[src/rtl/instr_loader_pkg.sv]
// Shared types and constants for the instruction-memory loader.
package instr_loader_pkg;

  typedef enum logic [2:0] {
    ST_IDLE,
    ST_CNT_LO,
    ST_CNT_HI,
    ST_DATA_LO,
    ST_DATA_HI,
    ST_DONE,
    ST_ERROR
  } state_t;

  localparam int unsigned BYTES_PER_INSTR = 2;
  localparam int unsigned CNT_WIDTH       = 16;

endpackage

[src/rtl/instr_loader.sv]
// Byte-stream loader: assembles two-byte instructions and writes them to the
// instruction RAM from address 0, holding the CPU in reset until done.
module instr_loader
  import instr_loader_pkg::*;
#(
  parameter int unsigned ADDR_WIDTH  = 11,
  parameter int unsigned INSTR_WIDTH = 9
) (
  input  logic                   clk,
  input  logic                   rst_n,
  input  logic                   start,
  input  logic                   in_valid,
  input  logic [7:0]             in_data,
  output logic                   in_ready,
  output logic                   wr_en,
  output logic [ADDR_WIDTH-1:0]  wr_addr,
  output logic [INSTR_WIDTH-1:0] wr_data,
  output logic                   busy,
  output logic                   done,
  output logic                   err,
  output logic                   cpu_hold
);

  localparam int unsigned DEPTH  = 1 << ADDR_WIDTH;
  localparam int unsigned CTR_W  = ADDR_WIDTH + 1;
  localparam int unsigned WORD_W = BYTES_PER_INSTR * 8;
  // Bits of the assembled word above the instruction width must be zero.
  localparam logic [WORD_W-1:0] RSVD_MASK = ~WORD_W'((64'(1) << INSTR_WIDTH) - 64'(1));

  state_t state_q, state_d;

  logic [7:0]           lo_byte_q;
  logic [CTR_W-1:0]     cnt_q;
  logic [CTR_W-1:0]     addr_q;
  logic                 accept;
  logic [CNT_WIDTH-1:0] cnt_word;
  logic [WORD_W-1:0]    instr_word;
  logic                 cnt_ok;
  logic                 hi_bad;
  logic                 last_instr;

  logic wr_en_d;
  logic clr_addr;
  logic in_ready_d, busy_d, done_d, err_d, cpu_hold_d;

  assign accept     = in_valid & in_ready;
  assign cnt_word   = CNT_WIDTH'({in_data, lo_byte_q});
  assign instr_word = WORD_W'({in_data, lo_byte_q});
  assign cnt_ok     = (cnt_word != '0) &&
                      ({1'b0, cnt_word} <= (CNT_WIDTH + 1)'(DEPTH));
  assign hi_bad     = |(instr_word & RSVD_MASK);
  assign last_instr = (addr_q + CTR_W'(1)) == cnt_q;

  // Next-state logic and next values of the registered outputs.
  always_comb begin
    state_d  = state_q;
    wr_en_d  = 1'b0;
    clr_addr = 1'b0;
    unique case (state_q)
      ST_IDLE, ST_DONE, ST_ERROR: begin
        if (start) begin
          state_d  = ST_CNT_LO;
          clr_addr = 1'b1;
        end
      end
      ST_CNT_LO:  if (accept) state_d = ST_CNT_HI;
      ST_CNT_HI:  if (accept) state_d = cnt_ok ? ST_DATA_LO : ST_ERROR;
      ST_DATA_LO: if (accept) state_d = ST_DATA_HI;
      ST_DATA_HI: begin
        if (accept) begin
          if (hi_bad) begin
            state_d = ST_ERROR;
          end else begin
            wr_en_d = 1'b1;
            state_d = last_instr ? ST_DONE : ST_DATA_LO;
          end
        end
      end
      default: state_d = ST_IDLE;
    endcase

    in_ready_d = (state_d == ST_CNT_LO) || (state_d == ST_CNT_HI) ||
                 (state_d == ST_DATA_LO) || (state_d == ST_DATA_HI);
    busy_d     = !((state_d == ST_IDLE) || (state_d == ST_DONE) ||
                   (state_d == ST_ERROR));
    done_d     = (state_d == ST_DONE);
    err_d      = (state_d == ST_ERROR);
    cpu_hold_d = (state_d != ST_DONE);
  end

  // State register with registered status decodes.
  always_ff @(posedge clk or negedge rst_n) begin
    if (!rst_n) begin
      state_q  <= ST_IDLE;
      in_ready <= 1'b0;
      busy     <= 1'b0;
      done     <= 1'b0;
      err      <= 1'b0;
      cpu_hold <= 1'b1;
    end else begin
      state_q  <= state_d;
      in_ready <= in_ready_d;
      busy     <= busy_d;
      done     <= done_d;
      err      <= err_d;
      cpu_hold <= cpu_hold_d;
    end
  end

  // Low-byte holding register, instruction count, address counter, write port.
  always_ff @(posedge clk or negedge rst_n) begin
    if (!rst_n) begin
      lo_byte_q <= '0;
      cnt_q     <= '0;
      addr_q    <= '0;
      wr_en     <= 1'b0;
      wr_addr   <= '0;
      wr_data   <= '0;
    end else begin
      wr_en <= wr_en_d;
      if (clr_addr) begin
        addr_q <= '0;
      end
      if (accept && ((state_q == ST_CNT_LO) || (state_q == ST_DATA_LO))) begin
        lo_byte_q <= in_data;
      end
      if (accept && (state_q == ST_CNT_HI) && cnt_ok) begin
        cnt_q <= CTR_W'(cnt_word);
      end
      if (wr_en_d) begin
        wr_addr <= addr_q[ADDR_WIDTH-1:0];
        wr_data <= instr_word[INSTR_WIDTH-1:0];
        addr_q  <= addr_q + CTR_W'(1);
      end
    end
  end

endmodule

[config.mk]
export PLATFORM = ihp-sg13g2
export DESIGN_NAME = instr_loader
export DESIGN_NICKNAME = d
export VERILOG_FILES = /design/src/rtl/instr_loader_pkg.sv /design/src/rtl/instr_loader.sv
export SDC_FILE = /design/constraint.sdc
export NUM_CORES = 1
export LEC_CHECK = 0
export ABC_AREA = 0
export BUFFER_PORTS_ARGS = -buffer_cell sg13g2_buf_2
export CORE_UTILIZATION = 30
export DETAILED_ROUTE_END_ITERATION = 12
export PLACE_DENSITY = 0.43
export SLEW_MARGIN = 40
export SYNTH_ARGS = -nofsm -noshare
export SYNTH_HDL_FRONTEND = slang
export SYNTH_SLANG_ARGS = --single-unit
[constraint.sdc]
create_clock -name clk -period 4.7 [get_ports clk]
set_clock_uncertainty 0.1 [all_clocks]
set_input_delay 0.47 -clock clk [delete_from_list [all_inputs] [get_ports clk]]
set_output_delay 0.47 -clock clk [all_outputs]
set_load 0.02 [all_outputs]
======== Word-level counts from Yosys, hierarchy flattened ========
Index checks and enable logic that the tools add are counted.
W data, S select, Z words.
word-level totals
  flip-flop bits (word level) ............. 61
  input port bits ......................... 12
  output and inout port bits .............. 26
  logic and storage cells ................. 62
cells by class
  $add $sub $neg .......................... 1
  $lt $le $gt $ge ......................... 1
  eq/ne operators ......................... 14
  multiplexer cells ....................... 16
  bitwise gates (word level) .............. 1
  reductions and logical operators ........ 17
operators by type and width
  cell                     number
  $mux W12                 2
  $mux W3                  8
  $eq A3 B3 Y1 const B     6
  $le A16 B12 Y1 const B   1
  $reduce_bool A16 Y1      1
  $pmux W3 S5              1
  $add A12 B1 Y12 const B  1
  $eq A12 B12 Y1           1
  $eq A3 B2 Y1 const B     4
  $reduce_or A7 Y1         1
  $eq A3 B1 Y1 const B     2
  $logic_not A3 Y1         2
  $logic_or A1 B1 Y1       6
  $mux W1                  5
  $logic_and A1 B1 Y1      4
  $ne A3 B3 Y1 const B     1
  $reduce_or A3 Y1         1
  $reduce_bool A2 Y1       1
  $and A1 B1 Y1            1
  $logic_not A1 Y1         1

======== Logic depth before layout (Yosys ltp) ========
Gate-level depths: netlist of the first run.
  word-level depth ........................ 10
  depth in mapped cells ................... 9
  gate-level depth less buffers ........... 8

======== Worst setup path before layout of the first run ========
OpenSTA, ideal clock, no wires.
  path kind ............................... input to register
  from .................................... input in_data[6]
  to ...................................... register wr_addr[3]
  setup time .............................. 0.119 ns
  arrival ................................. 1.474 ns
  data required time ...................... 4.481 ns
  slack ................................... 3.007 ns
  cell stages on the path ................. 6
  path buffers ............................ 2
  cells stage by stage .................... or4_1 or4_1 nand2b_1 buf_1 buf_1 mux2_1
on the way
  longest elaborated chain between the ends .. 4
RTL lines
  what                  RTL line             source
  from (decl)           instr_loader.sv:13   input logic [7:0] in_data,
  $reduce_or A7 Y1      instr_loader.sv:51   assign hi_bad = |(instr_word & RSVD_MASK);
  $mux W1               instr_loader.sv:71   if (hi_bad) begin
  $mux W1               instr_loader.sv:70   if (accept) begin
  $mux W1               instr_loader.sv:59   unique case (state_q)
  to (signal assigned)  instr_loader.sv:131  wr_addr <= addr_q[ADDR_WIDTH-1:0];
  to (decl)             instr_loader.sv:16   output logic [ADDR_WIDTH-1:0] wr_addr,
Every way passes these cells.
A chain may end at the register's enable or synchronous reset.

======== Worst setup path after layout of the first run ========
  from .................................... register addr_q[1]
  to ...................................... register busy
on the way
  longest elaborated chain between the ends .. 10
  elaborated cells between the ends (all ways) .. 12
  classes of those cells .................. 1 x add/sub; 3 x eq/ne; 4 x mux; 4 x reduce/logical
RTL lines
  what                                              RTL line             source
  from (decl)                                       instr_loader.sv:34   logic [CTR_W-1:0] addr_q;
  from (signal assigned)                            instr_loader.sv:133  addr_q <= addr_q + CTR_W'(1);
  $add A12 B1 Y12 (*)                               instr_loader.sv:52   assign last_instr = (addr_q + CTR_W'(1)) == cnt_q;
  $eq A12 B12 Y1 (*)                                instr_loader.sv:52
  $mux W3 (*)                                       instr_loader.sv:75   state_d = last_instr ? ST_DONE : ST_DATA_LO;
  $mux W3 (*)                                       instr_loader.sv:71
  $mux W3 (*)                                       instr_loader.sv:70
  $pmux W3 S5 (*)                                   instr_loader.sv:59
  via state_d[2]                                    instr_loader.sv:30   state_t state_q, state_d;
  $eq A3 B3 Y1 or $logic_not A3 Y1 (tied branches)  instr_loader.sv:84   busy_d = !((state_d == ST_IDLE) || (state_d == ST_DONE) ||
  $logic_or A1 B1 Y1                                instr_loader.sv:84
  $logic_or A1 B1 Y1 (*)                            instr_loader.sv:84
  $logic_not A1 Y1 (*)                              instr_loader.sv:84
  via busy_d                                        instr_loader.sv:44   logic in_ready_d, busy_d, done_d, err_d, cpu_hold_d;
  to (signal assigned)                              instr_loader.sv:103  busy <= busy_d;
  to (decl)                                         instr_loader.sv:18   output logic busy,
The timed path passes the listed nets; every way through them passes the cells marked *.

==> results of run 1 <==
final cells by class:
cell class | instances | area share
Clock buffer | 17 | 0.0633
Clock inverter | 4 | 0.00352
Inverter | 11 | 0.00996
Multi-Input combinational cell | 194 | 0.369
Sequential cell | 60 | 0.475
Timing Repair Buffer | 59 | 0.0800
power by group:
part / internal, uW / switching [uW]
registers: 786 / 48.4
logic: 94.0 / 104
clock network: 258 / 151
total: 1140 / 304
worst max-delay path, cell delays in order, from the launching register on:
cell and delay [ns]:
dfrbpq_1 0.18, buf_1 0.16, and4_1 0.22, buf_1 0.17
and3_2 0.20, mux2_2 0.19, nor4_2 0.16, nand4_1 0.16
a22oi_1 0.25, xor2_1 0.16
per-stage QoR:
step / worst slack, ns / utilization
floorplan: 3.01 / -
detailed placement: 2.54 / 0.324
global route: 2.49 / 0.347
CTS: 2.63 / 0.347
global placement: 2.55 / 0.324
finish: 2.64 / 0.347
per-layer routing:
metal,track usage,up-vias,share of wire
Metal1,-,1167,-
Metal2,0.119,979,0.52
Metal3,0.0866,17,0.48
Metal4,0,0,0.0075
Metal5,0,-,0
Yosys cell counts (all sizes together):
| master | n |
|---|---|
| or2 | 1 |
| or3 | 1 |
| mux2 | 42 |
| a21oi | 15 |
| inv | 11 |
| nand2b | 8 |
| nand3 | 8 |
| o21ai | 28 |
| nand4 | 5 |
| and4 | 1 |
| a21o | 5 |
| nor2b | 3 |
| a221oi | 2 |
| nor3 | 11 |
| nand2 | 14 |
| and3 | 5 |
| nor2 | 11 |
| a22oi | 2 |
| buf | 16 |
| xnor2 | 4 |
| dfrbpq | 60 |
| nand3b | 3 |
| nor4 | 6 |
| and2 | 10 |
| xor2 | 7 |
| or4 | 2 |
sequential cells by signal, summed over array words and instances (netlist names):
| register | flops |
|---|---|
| addr_q | 12 |
| busy | 1 |
| cnt_q | 12 |
| cpu_hold | 1 |
| done | 1 |
| err | 1 |
| lo_byte_q | 8 |
| state_q | 3 |
| wr_addr | 11 |
| wr_data | 9 |
| wr_en | 1 |
kinds of logic after synthesis:
group / Yosys count / share of synthesized area
xor+xnor: 11 / 0.0291
mux: 42 / 0.140
simple gates: 89 / 0.155
flops: 60 / 0.536
buf+inv: 27 / 0.0473
compound gates: 52 / 0.0920
worst min-delay path by stage:
stage / cells after the start / start / endpoint
2_1_floorplan: 2 / addr_q[11]$_DFFE_PN0P_ / addr_q[11]$_DFFE_PN0P_
3_3_place_gp: 1 / addr_q[1]$_DFFE_PN0P_ / addr_q[1]$_DFFE_PN0P_
3_5_place_dp: 1 / addr_q[1]$_DFFE_PN0P_ / addr_q[1]$_DFFE_PN0P_
4_1_cts: 1 / addr_q[1]$_DFFE_PN0P_ / addr_q[1]$_DFFE_PN0P_
5_1_grt: 1 / addr_q[1]$_DFFE_PN0P_ / addr_q[1]$_DFFE_PN0P_
6_report: 1 / addr_q[1]$_DFFE_PN0P_ / addr_q[1]$_DFFE_PN0P_
==> impl_results.md, run 1 <==
- Sequential share of the synthesized area: 0.536
- Crit-path max FO: 8
- Netlist cell types: 34
- CTS Root Cell: buf_4
- Post-synth top area cell: dfrbpq_1
- Share of the synthesized area in the top cell type: 0.536
- Startpoint types: flop
- Maximum vdd drop: 0.00107 V
- Routed wl Metal3: 4.80 mm
- Crit path time final: 2.06 ns
- Commonest non-fill, non-tap cells in the layout: dfrbpq_1 (60), mux2_1 (39), buf_2 (37)
- H-tree levels: 4
- Routed length per placed instance: 29.1 um
- DRT Metal2 WL: 5.18 mm
- Area growth syn-to-layout: 13.0%
- Gr usage total: 0.0507
- Share of layout cells above drive strength 1: 0.180
- Final hold violations: 0
- Number of global-route vias before repair: 2359
- Reg2reg setup slack: 2.64 ns
- First-pass GRT wire length: 16.2 mm
- FF/Latch Area: 2940 um^2
- Post-DP Area: 5780 um^2
- Clock buffer depth: 2
- Die width: 170 um
- Syn Nets: 293
- Die height: 170 um
- Cell count after synthesis: 281
- Leakage power: 0.754 uW
- Setup bufs post-CTS: 0
- CTS Buf Count: 17
- Die area: 29000 um^2
- Post-Syn Area: 5480 um^2
- Synthesized flop and latch total: 60
- Critical path data required time: 4.80 ns
- RSZ-0062 raised after global routing: no
- FMAX: 485 MHz
- Ys Warns: 1
- Tcrit/Tclk final: 0.438
- Worst skew pair latency: 0.33 ns
- Tap cells: 0
- Power Total: 1440 uW
- Largest net degree at the start of global routing: 17
- Cts repair resizes: 0
- Via density: 6.27
- IO Port Bufs: 37
- Core area: 17800 um^2
- Max-fanout violation count: 1
- Worst hold path class: reg2reg
- Design area: 6190 um^2
- Worst-path clk slew: 0.03 ns
- Power Dens Cells: 233 nW/um^2
- DR vias: 2163
- Antenna Cells: 0
- Commonest non-fill, non-tap cell in the layout: dfrbpq_1
- Least-Margin Pin Slew: 0.344 ns
- Failing checks: fanout limit
- Layout net count: 355
- Max-cap violation count: 0
- 1st-pass router iterations: 4
- Initial Util: 0.307
- Non-filler cells, final: 345
- R2R Path End: busy$_DFF_PN0_
- CP endpoint: busy$_DFF_PN0_
- DRT Wirelength: 10.1 mm
- Syn_area_per_cell: 19.5 um^2
- Placed Cells: 324
- Pins Over Slew Limit: 0
- Cell Rows: 35
- Grt ovf: 0
- Synth area leaders: dfrbpq_1 (54%), mux2_1 (13%), o21ai_1 (4.6%), a21oi_1 (2.5%), nand2_1 (1.9%)
- Crit path launch: addr_q[1]$_DFFE_PN0P_
- CP Class: reg2reg
- CTS Sinks: 60
- Multi-input combinational cell area: 2280 um^2
- I/O pin cnt: 38
- Iteration-0 DRC Markers: 88
- Reg2Reg Launch Point: addr_q[1]$_DFFE_PN0P_
- Initial antenna violation count: 0
- Post-CTS Hold Buffers: 0
- TritonCTS clock tree: done
- Drt drc: 0
- Metal4 wire len: 75 um
- Gpl congestion: 0.486
- Slew HR: 0.863
- Final setup fails: 0
- Outcome: finished, violations left
- Fill cells: 1168
- Fin Hold WS: 0.184 ns
- Post-route ant nets: 0
- Critical path arrival: 2.16 ns
- Detail Placement HPWL: 7.41 mm
- Reg2reg path depth: 9
- Element type at the critical path end: flop
- Final TNS setup: 0 ns
(Power assumes the default switching activity.)
==> inputs of run 2 (changes only) <==
Settings changed: ABC_AREA 0 to 1, PLACE_DENSITY 0.43 to 0.45.
Clock period 4.7 ns to 1.85 ns, I/O delays scaled along.
==> impl_results.md, run 2 <==
- Outcome: finished, violations left
- Failing checks: fanout limit
- Worst skew pair latency: 0.33 ns
- TritonCTS clock tree: done
- Element type at the critical path end: flop
- Share of the synthesized area in the top cell type: 0.567
- 1st-pass router iterations: 3
- Least-Margin Pin Slew: 0.282 ns
- Crit-path max FO: 3
- Compound-Gate Fraction of Synth Area: 0.107
- Largest family of logic cells by synthesized area: simple AND/OR/NAND/NOR gates
- FMAX: 541 MHz
- Power Dens Cells: 665 nW/um^2
- Ys Warns: 1
- Share of total power in sequential cells: 0.551
- Max-fanout violation count: 1
- Cell Rows: 34
- Drt drc: 0
- Area growth syn-to-layout: 22.7%
- XOR/XNOR share of the synthesized area: 0.0280
- Slew HR: 0.888
- Antenna Cells: 0
- Synth area leaders: dfrbpq_1 (57%), nand2_1 (11%), o21ai_1 (8.1%), inv_1 (4.1%), nand3_1 (3.2%)
- CTS Root Cell: buf_4
- Clock buffer depth: 2
- Leakage power: 0.680 uW
- Routed length per placed instance: 22.2 um
- Commonest non-fill, non-tap cells in the layout: nand2_1 (76), dfrbpq_1 (59), o21ai_1 (46)
- Die area: 27700 um^2
- Gpl congestion: 0.498
- Worst-path clk slew: 0.03 ns
- Internal Pwr Total: 3210 uW
- CP Class: reg2reg
- IO Port Bufs: 37
- Tap cells: 0
- Detail Placement HPWL: 7.30 mm
- Iteration-0 DRC Markers: 61
- Share of layout cells above drive strength 1: 0.218
- DR vias: 2309
- Combinational share of power: 0.205
- Final setup fails: 0
- Sequential share of the synthesized area: 0.567
- Top flop regs: addr_q: 12 flops, cnt_q: 12 flops, wr_addr: 11 flops
- Fin Hold WS: 0.0696 ns
- Final TNS setup: 0 ns
- Critical path arrival: 1.96 ns
- Post-synth top cells: nand2_1 (79), dfrbpq_1 (60), o21ai_1 (46)
- Pins Over Slew Limit: 0
- Sw Share: 0.240
- Post-Syn Area: 5180 um^2
- Initial Util: 0.308
- Post-synth top area cell: dfrbpq_1
- Maximum vdd drop: 0.00671 V
- Most frequent cell after synthesis: nand2_1
- Gr usage total: 0.0496
- Layout net count: 436
- Power Total: 4230 uW
- CTS Buf Count: 17
- Grt ovf: 0
- H-tree levels: 4
- Clock power frac: 0.245
- Initial antenna violation count: 0
- Post-route ant nets: 0
- DRT Wirelength: 9.45 mm
- Critical path data required time: 1.96 ns
- Commonest non-fill, non-tap cell in the layout: nand2_1
- Switch Pwr: 1010 uW
- Worst hold path class: in2reg
- Reg2reg setup slack: 0.003 ns
- Fin util: 0.378
- Syn Nets: 338
- Mux cell area share after synthesis: 0.00701
- Max-cap violation count: 0
- Final hold violations: 0
- I/O pin cnt: 38
- Die width: 166 um
- First-pass GRT wire length: 15.6 mm
- Largest net degree at the start of global routing: 17
- Crit path time final: 1.85 ns
- CTS Sinks: 60
- Via density: 5.42
- Cell count after synthesis: 326
- Netlist cell types: 26
- Fill cells: 1109
- Simple-gate share of the synthesized area: 0.228
- Syn_area_per_cell: 15.9 um^2
- Synthesized flop and latch total: 60
- RSZ-0062 raised after global routing: yes
- Tcrit/Tclk final: 0.999
- Startpoint types: flop
- Core area: 16800 um^2
- Main flop type after synthesis: dfrbpq_1
- Die height: 166 um
- Number of global-route vias before repair: 2500
run 2: cell types whose count changed after synthesis, sizes merged, moves of 5 or more:
cell	delta
nand2	+73
mux2	-40
inv	+31
o21ai	+18
nor2	+11
and2	-10
nand3	+10
nor3	-7
buf	-6
nand2b	-5
run 2: routing by layer:
| metal | share of wire | track usage | vias to the layer above | wire (um) |
|---|---|---|---|---|
| Metal1 | - | - | 1297 | - |
| Metal2 | 0.52 | 0.116 | 1010 | 4920 |
| Metal3 | 0.48 | 0.0856 | 2 | 4530 |
| Metal4 | 0.00053 | 0 | 0 | 5 |
| Metal5 | 0 | 0 | - | 0 |
run 2: worst paths after layout:
kind	to	cells past startpoint	startpoint
min	lo_byte_q[1]$_DFFE_PN0P_	5	in_valid
max in group asynchronous	wr_addr[7]$_DFFE_PN0P_	4	rst_n
min in group asynchronous	cnt_q[8]$_DFFE_PN0P_	2	rst_n
min reg2reg	cnt_q[2]$_DFFE_PN0P_	2	lo_byte_q[2]$_DFFE_PN0P_
max	busy$_DFF_PN0_	15	addr_q[0]$_DFFE_PN0P_
max reg2reg	busy$_DFF_PN0_	15	addr_q[0]$_DFFE_PN0P_
run 2: worst max-delay path, cell delays in order, from the launching register on:
cell and delay [ns]:
dfrbpq_2 0.19, nand2_2 0.07, nor3_2 0.11, nand3_1 0.14, nor2_2 0.11, buf_2 0.09
nand4_1 0.12, buf_2 0.12, nand2_2 0.04, xor2_1 0.11, nand2_2 0.07, nor2b_2 0.06
nand3_1 0.12, a21oi_2 0.12, a21oi_1 0.09, nor2_2 0.05
run 2: logic make-up (layout without fill, tap and decap cells):
| logic type | count (synthesis) | count (layout) |
|---|---|---|
| compound gates | 59 | 59 |
| xor+xnor | 10 | 10 |
| buf+inv | 52 | 152 |
| flops | 60 | 60 |
| mux | 2 | 2 |
| simple gates | 143 | 143 |
run 2: repair_timing:
action                     4_1_cts  5_1_grt
pin swaps                        1        7
hold buffers                     8        1
resized for setup                1       10
setup buffers                    1        8
setup endpoints to repair        1       31
hold endpoints to repair        13        2
run 2: cell type report:
class	count	area (um^2)	share of cell area
Clock inverter	4	21.8	0.00342
Sequential cell	60	2940	0.463
Clock buffer	17	392	0.0616
Multi-Input combinational cell	214	1940	0.305
Inverter	42	236	0.0371
Timing Repair Buffer	89	831	0.131
run 2: power groups by stage:
stage / registers (uW) / clock network (uW) / logic [uW]
6_report: 2330 / 1030 / 864
5_1_grt: 2360 / 1120 / 982
4_1_cts: 2330 / 1060 / 850
3_5_place_dp: 2340 / 0 / 834
3_3_place_gp: 2340 / 0 / 847
2_1_floorplan: 2390 / 0 / 487
run 2: through the flow:
stage	area (um^2)	setup WS, ns	instances
after detailed placement	5700	-0.0315	387
final	6360	0.00266	426
after CTS	6250	0.00601	417
after floorplan	5180	0.133	326
after global placement	5700	-0.0133	387
after global routing	6360	-0.197	426
==> inputs of run 3 (changes only) <==
Settings changed: PLACE_DENSITY 0.45 to 0.43, TNS_END_PERCENT set to 20.
Clock period 1.85 ns to 2.3 ns, I/O delays scaled along.
==> impl_results.md, run 3 (synthesis results as in run 2) <==
- Outcome: finished, violations left
- Failing checks: fanout limit
- Clock buffer depth: 2
- Worst skew pair latency: 0.33 ns
- Pins Over Slew Limit: 0
- WP buf/inv: 0
- Setup bufs post-CTS: 0
- R2R Path End: busy$_DFF_PN0_
- Gpl congestion: 0.492
- Element type at the critical path end: flop
- Largest net degree at the start of global routing: 17
- Least-Margin Pin Slew: 0.254 ns
- Die height: 166 um
- Metal4 wire len: 57 um
- FMAX: 500 MHz
- Kind of cell adding the most delay to the critical path: simple AND/OR/NAND/NOR gates
- Gr usage total: 0.0494
- Worst hold path class: in2reg
- Hold depth: 5
- 1st-pass router iterations: 4
- Worst path cell trace: nand2_2, nor3_2, nand3_1, nor2_2, nand3_1, nor2_2, nand2_2, nand2_2, nand2_2, nand2_1, nor2b_2, nand3_1, a21oi_2, a21oi_1, nor2_2
- DRT Metal2 WL: 4.68 mm
- Critical path data required time: 2.41 ns
- Power Total: 3360 uW
- Reg2reg setup slack: 0.30 ns
- Routed wl Metal3: 4.55 mm
- Die area: 27700 um^2
- Cell Rows: 34
- Top flop regs: addr_q: 12 flops, cnt_q: 12 flops, wr_addr: 11 flops
- Commonest non-fill, non-tap cells in the layout: nand2_1 (79), dfrbpq_1 (60), o21ai_1 (46)
- CTS Buf Count: 17
- Fin Hold WS: 0.110 ns
- Slew HR: 0.899
- CP Class: reg2reg
- Final setup margin: 0.301 ns
- Initial antenna violation count: 0
- CP max stage cell: dfrbpq_1
- Fill cells: 1091
- Routed length per placed instance: 22.8 um
- Tcrit/Tclk final: 0.869
- Maximum vdd drop: 0.00436 V
- Post-route ant nets: 0
- Final hold violations: 0
- Tap cells: 0
- HP Start: in_valid
- CTS Root Cell: buf_4
- Max-fanout violation count: 1
- Power Dens Cells: 545 nW/um^2
- Detail Placement HPWL: 7.25 mm
- First-pass GRT wire length: 15.3 mm
- Worst-path clk slew: 0.03 ns
- Crit path largest cell delay: 0.27 ns
- Commonest non-fill, non-tap cell in the layout: nand2_1
- Cts repair resizes: 0
- TritonCTS clock tree: done
- DR vias: 2266
- Via density: 5.55
- RSZ-0062 raised after global routing: no
- Number of global-route vias before repair: 2501
- I/O pin cnt: 38
- Startpoint types: flop
- Final setup fails: 0
- IO Port Bufs: 37
- Drt drc: 0
- Worst path most repeated cell: nand2_2
- Final TNS setup: 0 ns
- Crit-path max FO: 8
- CTS Sinks: 60
- Grt ovf: 0
- Area growth syn-to-layout: 18.9%
- Post-place setup slack: 0.326 ns
- DRT Wirelength: 9.29 mm
- Initial Util: 0.308
- Leakage power: 0.696 uW
- Crit path time final: 2.00 ns
- Layout net count: 418
- Share of layout cells above drive strength 1: 0.189
- Die width: 166 um
- Multi-input combinational cell area: 1920 um^2
- Max-cap violation count: 0
- H-tree levels: 4
- WP depth: 15
- Critical path arrival: 2.10 ns
- Core area: 16800 um^2
- Reg2Reg Launch Point: addr_q[0]$_DFFE_PN0P_
- Reg2reg path depth: 15
- Antenna Cells: 0
- Iteration-0 DRC Markers: 106
- Hold path endpoint: lo_byte_q[3]$_DFFE_PN0P_
- FF/Latch Area: 2940 um^2
-- run 3: changes by cell type in the layout (fill, tap and decap cells not counted), moves of 3 or more --
cell | before | now
nand2_2 | 11 | 8
nand2_1 | 76 | 79
buf_4 | 4 | 1
buf_2 | 45 | 38
buf_1 | 32 | 25
-- run 3: worst max-delay path by stage --
| stage | startpoint | to |
|---|---|---|
| after floorplan | addr_q[0]$_DFFE_PN0P_ | busy$_DFF_PN0_ |
| after global placement | in_data[6] | wr_data[5]$_DFFE_PN0P_ |
| after detailed placement | addr_q[0]$_DFFE_PN0P_ | busy$_DFF_PN0_ |
| after CTS | addr_q[0]$_DFFE_PN0P_ | busy$_DFF_PN0_ |
| after global routing | addr_q[0]$_DFFE_PN0P_ | busy$_DFF_PN0_ |
| final | addr_q[0]$_DFFE_PN0P_ | busy$_DFF_PN0_ |
-- run 3: cell type report --
type / count / area share
clock buffer: 17 / 0.0636
inverter: 42 / 0.0380
multi-input combinational: 214 / 0.311
sequential: 60 / 0.477
clock inverter: 4 / 0.00353
timing repair buffer: 71 / 0.107
-- run 3: tightest hold or removal path, delay by kind of cell --
kind,cells,cell delay [ns]
AND/OR/NAND/NOR,3,0.17
buffers and inverters,1,0.06
AO/OA/AOI/OAI,1,0.04
-- run 3: power breakdown --
part | switching [uW] | total, uW | internal (uW)
clock network | 305 | 833 | 528
registers | 94.8 | 1870 | 1780
logic | 403 | 654 | 251
-- run 3: stage by stage --
stage	cells	area (um^2)	utilization
4_1_cts	408	6160	0.366
2_1_floorplan	326	5180	-
6_report	408	6160	0.366
3_3_place_gp	379	5620	0.334
3_5_place_dp	379	5620	0.334
5_1_grt	408	6160	0.366
-- run 3: timing repair --
item	in CTS	in global routing
setup endpoints to repair	0	0
hold buffers	8	0
hold endpoints to repair	10	0
-- run 3: layer usage --
| layer | track usage | up-vias | part of all wire |
|---|---|---|---|
| Metal5 | 0 | - | 0 |
| Metal1 | - | 1253 | - |
| Metal2 | 0.114 | 1005 | 0.50 |
| Metal4 | 0 | 0 | 0.0061 |
| Metal3 | 0.0860 | 8 | 0.49 |
